--- src/rtl/turtle_clk_pkg.sv ---
// Shared types and constants for the clock-step front-end.
package turtle_clk_pkg;

    localparam int unsigned SYNC_STAGES = 2;

    typedef enum logic [1:0] {
        BTN_IDLE,
        BTN_PRESS_WAIT,
        BTN_PRESSED,
        BTN_RELEASE_WAIT
    } btn_state_t;

endpackage

--- src/rtl/bit_synchronizer.sv ---
// Multi-flop synchronizer for one asynchronous control bit; resets to 0.
module bit_synchronizer #(
    parameter int unsigned STAGES = 2
) (
    input  logic clk_i,
    input  logic rst_ni,
    input  logic d_i,
    output logic q_o
);

    logic [STAGES-1:0] sync_q;

    always_ff @(posedge clk_i or negedge rst_ni) begin
        if (!rst_ni) begin
            sync_q <= '0;
        end else begin
            sync_q[0] <= d_i;
            for (int unsigned i = 1; i < STAGES; i++) begin
                sync_q[i] <= sync_q[i-1];
            end
        end
    end

    assign q_o = sync_q[STAGES-1];

endmodule

--- src/rtl/clock_step_controller.sv ---
// Turns the manual switch and step button into a one-cycle CPU advance enable,
// either one per debounced press (manual) or a divided free-running enable (run).
module clock_step_controller
    import turtle_clk_pkg::*;
#(
    parameter int unsigned DEBOUNCE_CYCLES = 100000,
    parameter int unsigned RUN_DIVIDE      = 100,
    parameter int unsigned COUNT_WIDTH     = 32
) (
    input  logic                   clk,
    input  logic                   reset_n,
    input  logic                   manual_clk_sw,
    input  logic                   pulse_clk_btn,
    output logic                   cpu_clk_en,
    output logic                   manual_mode,
    output logic [COUNT_WIDTH-1:0] step_count
);

    localparam int unsigned CNT_W = $clog2(DEBOUNCE_CYCLES + 1);
    localparam int unsigned DIV_W = $clog2(RUN_DIVIDE + 1);
    // The wait states exit on the edge that would bump cnt to DEBOUNCE_CYCLES-1,
    // so the debounce window spans exactly DEBOUNCE_CYCLES stable samples.
    localparam logic [CNT_W-1:0] CNT_LAST =
        CNT_W'((DEBOUNCE_CYCLES > 1) ? DEBOUNCE_CYCLES - 2 : 0);
    localparam logic [DIV_W-1:0] DIV_LAST = DIV_W'(RUN_DIVIDE - 1);

    logic sw_s;
    logic btn_s;

    bit_synchronizer #(.STAGES(SYNC_STAGES)) u_sw_sync (
        .clk_i  (clk),
        .rst_ni (reset_n),
        .d_i    (manual_clk_sw),
        .q_o    (sw_s)
    );

    bit_synchronizer #(.STAGES(SYNC_STAGES)) u_btn_sync (
        .clk_i  (clk),
        .rst_ni (reset_n),
        .d_i    (pulse_clk_btn),
        .q_o    (btn_s)
    );

    btn_state_t             state_q, state_d;
    logic [CNT_W-1:0]       cnt_q, cnt_d;
    logic [DIV_W-1:0]       div_q, div_d;
    logic                   en_q, en_d;
    logic [COUNT_WIDTH-1:0] step_q, step_d;
    logic                   press_evt;

    always_comb begin
        state_d   = state_q;
        cnt_d     = cnt_q;
        press_evt = 1'b0;
        unique case (state_q)
            BTN_IDLE: begin
                if (btn_s) begin
                    state_d = BTN_PRESS_WAIT;
                    cnt_d   = '0;
                end
            end
            BTN_PRESS_WAIT: begin
                if (!btn_s) begin
                    state_d = BTN_IDLE;
                end else if (cnt_q == CNT_LAST) begin
                    state_d   = BTN_PRESSED;
                    press_evt = 1'b1;
                end else begin
                    cnt_d = cnt_q + CNT_W'(1);
                end
            end
            BTN_PRESSED: begin
                if (!btn_s) begin
                    state_d = BTN_RELEASE_WAIT;
                    cnt_d   = '0;
                end
            end
            BTN_RELEASE_WAIT: begin
                if (btn_s) begin
                    state_d = BTN_PRESSED;
                end else if (cnt_q == CNT_LAST) begin
                    state_d = BTN_IDLE;
                end else begin
                    cnt_d = cnt_q + CNT_W'(1);
                end
            end
            default: state_d = BTN_IDLE;
        endcase
    end

    always_comb begin
        if (sw_s) begin
            div_d = '0;
            en_d  = press_evt;
        end else begin
            div_d = (div_q == DIV_LAST) ? '0 : div_q + DIV_W'(1);
            en_d  = (div_q == DIV_LAST);
        end
        step_d = en_q ? step_q + COUNT_WIDTH'(1) : step_q;
    end

    always_ff @(posedge clk or negedge reset_n) begin
        if (!reset_n) begin
            state_q <= BTN_IDLE;
            cnt_q   <= '0;
            div_q   <= '0;
            en_q    <= 1'b0;
            step_q  <= '0;
        end else begin
            state_q <= state_d;
            cnt_q   <= cnt_d;
            div_q   <= div_d;
            en_q    <= en_d;
            step_q  <= step_d;
        end
    end

    assign cpu_clk_en  = en_q;
    assign manual_mode = sw_s;
    assign step_count  = step_q;

endmodule

--- config.mk ---
export PLATFORM = asap7
export DESIGN_NAME = clock_step_controller
export DESIGN_NICKNAME = d
export VERILOG_FILES = /design/src/rtl/turtle_clk_pkg.sv /design/src/rtl/bit_synchronizer.sv /design/src/rtl/clock_step_controller.sv
export SDC_FILE = /design/constraint.sdc
export NUM_CORES = 1
export LEC_CHECK = 0
export BUFFER_PORTS_ARGS = -buffer_cell BUFx4_ASAP7_75t_R
export CORE_MARGIN = 0.5
export CORE_UTILIZATION = 63
export CORNER = WC
export CTS_CLUSTER_SIZE = 25
export DETAILED_ROUTE_END_ITERATION = 16
export GPL_TIMING_DRIVEN = 0
export PLACE_DENSITY = 0.87
export REMOVE_ABC_BUFFERS = 1
export SETUP_SLACK_MARGIN = 2.0
export SYNTH_ARGS = -nofsm -noshare
export SYNTH_HDL_FRONTEND = slang
export SYNTH_SLANG_ARGS = --single-unit
--- constraint.sdc ---
# times in ps, capacitances in fF
create_clock -name clk -period 760 [get_ports clk]
set_clock_uncertainty 20 [all_clocks]
set_input_delay 152 -clock clk [delete_from_list [all_inputs] [get_ports clk]]
set_output_delay 152 -clock clk [all_outputs]
set_load 1 [all_outputs]
# After elaboration in Yosys (flattened, before gate mapping)
# Index checks and enable logic that the tools add are counted.
# word_totals
reg_bits	63
out_inout_bits	34
wordCells	43
# op_classes
add_sub_neg	3
eq_ne	11
muxes	19
n_reduce_logical	3
# ops
operator	count
17-bit two-way mux	5
17-bit one-hot mux with 4 select lines	1
32-bit by 1-bit adder with 32-bit output, second input constant	1
17-bit by 1-bit adder with 17-bit output, second input constant	1
17-bit == test, second input constant	1
7-bit two-way mux	2
2-bit two-way mux	6
2-bit one-hot mux with 4 select lines	1
4-bit AND reduction	2
7-bit by 1-bit adder with 7-bit output, second input constant	1
7-bit == test, second input constant	1
2-bit == test, second input constant	2
1-bit two-way mux	4
2-bit by 1-bit != test with 1-bit output, second input constant	2
2-bit != test, second input constant	2
3-bit by 2-bit != test with 1-bit output, second input constant	1
3-bit != test, second input constant	1
2-bit by 1-bit == test with 1-bit output, second input constant	1
2-bit logical NOT	1

# Logic depth before layout (Yosys ltp)
# logic_depth
word_depth	5
ltp_mapped	7
depth_no_buf	5

# Cells and area by module
# A second synthesis with hierarchy kept.
# hier_totals
cells_unflattened	281
hier_area_um2	44.294
# by_module_without_submodules
module	instances	cells_per_inst	area_per_inst_um2
clock_step_controller	1	271	42.399
bit_synchronizer	2	5	0.948

# Worst setup path after synthesis
# Ideal clock, no wire load.
# synth_path
kind	register to register
from	reg cnt_q[2]
to	reg cnt_q[15]
setup_time_ps	33.3
arrival_time_ps	454.6
required_time_ps	706.7
slack_ps	252.2
path_stages_with_launch	8
period_less_slack_ps	507.8
cell_sequence	DFFASRHQNx1 > OR4x1 > OR4x1 > OR4x1 > BUFx3 > OAI21x1 > OA211x2 > BUFx2
# synth_via
elab_chain_cells	4
word_cells_on_any_way	6
classes_between	add/sub (1); eq/ne (1); mux (4)
# synth_rtl
item	line	source
from (decl)	clock_step_controller.sv:45	logic [CNT_W-1:0] cnt_q, cnt_d;
from (signal assigned)	clock_step_controller.sv:111	cnt_q <= cnt_d;
17-bit by 1-bit adder with 17-bit output / 17-bit == test (equally long branches)	-	
17-bit two-way mux *	clock_step_controller.sv:65, clock_step_controller.sv:81	
17-bit two-way mux (on tied branches)	clock_step_controller.sv:79, clock_step_controller.sv:63	
17-bit one-hot mux with 4 select lines *	clock_step_controller.sv:55	unique case (state_q)
# Every way passes the cells marked *; elsewhere a longest branch is shown, timed or not. The select of a mux whose other input is x is not followed.
# A chain may end at the register's enable or synchronous reset.

# Final worst setup path
# layout_path
from	reg cnt_q[2]
to	reg cnt_q[11]
# Same word-level chain as after synthesis.

==> flow_summary.json <==
{
  "status": "complete, no violations",
  "via_per_inst": 6.33,
  "hpwl_um": 483,
  "syn_area_um2": 44.3,
  "fillers": 310,
  "p_seq_share_pct": 44.3,
  "area_delta_synth_final_pct": 20.0,
  "cpMostUsedCell": "OR4x1",
  "ir_worst_vdd_mv": 0.827,
  "hold_path.class": "primary input to flip-flop",
  "routed_wirelength_um": 654,
  "firstDrtPassIters": 4,
  "p_switching_w": 0.0000430,
  "r2r_cells": 5,
  "grt_pass1_wl_mm": 1.13,
  "cts.sinks": 63,
  "syn_inst": 282,
  "power.total_w": 0.000133,
  "ys_ff_latch": 63,
  "drive_gt1_share_pct": 28.2,
  "tightest_slew_ps": 229,
  "ys_types": 28,
  "port_buffers": 37,
  "postSynthAreaPerCell_um2": 0.157,
  "grt_max_degree": 64,
  "yosysTopAreaCell": "DFFASRHQNx1",
  "ios": 38,
  "cts_resized": 0,
  "ff_latch_area_um2": 23.9,
  "vias": 2831,
  "place_inst": 431,
  "wl_per_cell_um": 1.46,
  "postCtsSetupBuffers": 0,
  "cts.htree.levels": 3,
  "critPathArrivalTime_ps": 575,
  "fp.coreArea_um2": 67.4,
  "die_h_um": 9.38,
  "synthTopCellsByArea": "DFFASRHQNx1 (54%), XNOR2x2 (6.5%), OR3x1 (4.7%)",
  "pre_cts_slack_ps": 239,
  "final_cell_count_no_fill": 447,
  "grt_overflow": 0,
  "min_to": "u_sw_sync.sync_q[0]",
  "cp_max_fo": 8,
  "netSwitchingFraction_pct": 32.3,
  "p_leak_nw": 592,
  "regToRegStartpoint": "cnt_q[2]",
  "drv_cap": 0,
  "worst_slack_ps": 230,
  "place_congestion": 0.526,
  "layout_min_cycle_time_ps": 530,
  "maxSlewHeadroom_pct": 28.6,
  "finalSetupTns_ps": 0,
  "synth_top_area_share_pct": 53.9,
  "reg2reg_slack_ps": 230,
  "p_int_w": 0.0000898,
  "hold_viol": 0,
  "n_antenna_cell": 0,
  "r2r-end": "cnt_q[11]",
  "min_from": "manual_clk_sw",
  "synthTopCellsByCount": "DFFASRHQNx1 (63), INVx1 (46), OR3x1 (24)",
  "synth_ff_type": "DFFASRHQNx1",
  "startpoint_type": "flip-flop",
  "start_util_pct": 65.8,
  "cp-startpoint": "cnt_q[2]",
  "crit_required_ps": 805,
  "drc": 0,
  "track_usage_pct": 10.0,
  "cts_made_buffers": 9,
  "cts-root-buf": "BUFx2",
  "whs_path_depth": 1,
  "synth_most_common_cell": "DFFASRHQNx1",
  "grt_pass1_vias": 2643,
  "dieArea_um2": 88.1,
  "cpLargestDelayFamily": "simple AND/OR/NAND/NOR gates",
  "critPathMaxStageDelay_ps": 125,
  "combPwrFrac_pct": 18.1,
  "row_count": 30,
  "ys_seq_area_share_pct": 53.9,
  "multiInputGateArea_um2": 17.5,
  "rsz0062_at_grt": "false",
  "finalSetupViolCount": 0,
  "cp_num_buf_inv": 0,
  "end_kind": "flip-flop",
  "ctsHoldBuffers": 0,
  "die_x_um": 9.38,
  "cts_tree": "done",
  "clk_latency_ps": 94,
  "cts_buffer_depth": 2,
  "ys_warn_count": 1,
  "clockPowerShare_pct": 37.6,
  "synthArstFlopShare_pct": 100,
  "power_density_nw_per_um2": 2510,
  "crit_type": "flip-flop to flip-flop",
  "cp_cell_sequence": "OR4x1 -> OR4x1 -> OR4x1 -> NAND2x1 -> AND4x1",
  "drt_iter0_drc": 53,
  "nets": 386,
  "finalCritPeriodShare_pct": 69.7,
  "clkTransAtPathRegs_ps": 53,
  "antenna_left": 0,
  "fmax_mhz": 1890,
  "slew_violations": 0,
  "slowest_stage": "DFFASRHQNx1"
}
area by class of cell:
class | instances | area share, %
Tie cell | 63 | 5.18
Sequential cell | 63 | 44.9
Timing Repair Buffer | 37 | 7.10
Tap cell | 60 | 3.29
Multi-Input combinational cell | 162 | 32.8
Clock inverter | 4 | 0.603
Inverter | 46 | 3.78
Clock buffer | 12 | 2.28
sequential cells by signal (all words and copies together), names as in the netlist:
| register | flops |
|---|---|
| div_q | 7 |
| u_btn_sync.sync_q | 2 |
| step_count | 32 |
| cnt_q | 17 |
| u_sw_sync.sync_q | 2 |
| cpu_clk_en | 1 |
| state_q | 2 |
stage by stage:
stage,util (%),hold WS [ps],area [um^2]
CTS,78.9,37.1,53.2
detailed placement,76.7,51.4,51.6
global route,78.9,29.2,53.2
global placement,76.7,48.0,51.6
finish,78.9,40.0,53.2
floorplan,-,47.2,46.1
cell usage in the layout, fill, tap and decap left out, drive strengths merged, types with 2 or more instances in the layout:
cell type | synthesis | final
OA211 | 4 | 4
OA21 | 5 | 5
AND4 | 3 | 3
INV | 46 | 50
BUF | 10 | 49
NOR2 | 5 | 5
OAI21 | 14 | 14
OR2 | 10 | 10
OR4 | 20 | 20
AO21 | 2 | 2
TIEHI | 1 | 63
NOR3 | 2 | 2
NAND2 | 13 | 13
OR5 | 4 | 4
XNOR2 | 21 | 21
AND3 | 16 | 16
DFFASRHQN | 63 | 63
AOI21 | 3 | 3
OR3 | 24 | 24
XOR2 | 4 | 4
AND2 | 10 | 10
cells by family (layout without fill, tap and decap cells):
family,count (synthesis),count (layout),share of synthesized area [%]
other,1,63,0.0987
buffers and inverters,56,99,6.55
AND/OR/NAND/NOR,108,108,22.9
XOR/XNOR,25,25,9.15
AO/OA/AOI/OAI,29,29,7.41
flip-flops,63,63,53.9
how the worst max path moves through the flow:
stage	slack (ps)	depth (start not counted)	to
2_1_floorplan	264	5	cnt_q[11]
3_3_place_gp	244	5	step_count[27]
3_5_place_dp	239	5	step_count[27]
4_1_cts	231	5	cnt_q[11]
5_1_grt	217	5	cnt_q[11]
6_report	230	5	cnt_q[11]
worst reg2reg max path: stages (launching register included):
cell,delay [ps]
DFFASRHQNx1,125
OR4x1,88
OR4x1,88
OR4x1,104
NAND2x1,31
AND4x1,47
power by group through the flow:
stage / clock (W) / sequential [W] / combinational [W]
after floorplan: 0 / 0.0000599 / 0.0000149
after global placement: 0 / 0.0000604 / 0.0000239
after detailed placement: 0 / 0.0000606 / 0.0000242
after CTS: 0.0000507 / 0.0000591 / 0.0000242
after global routing: 0.0000533 / 0.0000594 / 0.0000255
final: 0.0000502 / 0.0000591 / 0.0000241
routing by layer:
| metal | routed length (um) | global-route usage (%) |
|---|---|---|
| M6 | 0 | 0 |
| M5 | 20 | 4.03 |
| M3 | 351 | 20.6 |
| M2 | 230 | 22.3 |
| M4 | 51 | 2.33 |
| M7 | 0 | 0 |
(Power assumes the default switching activity.)
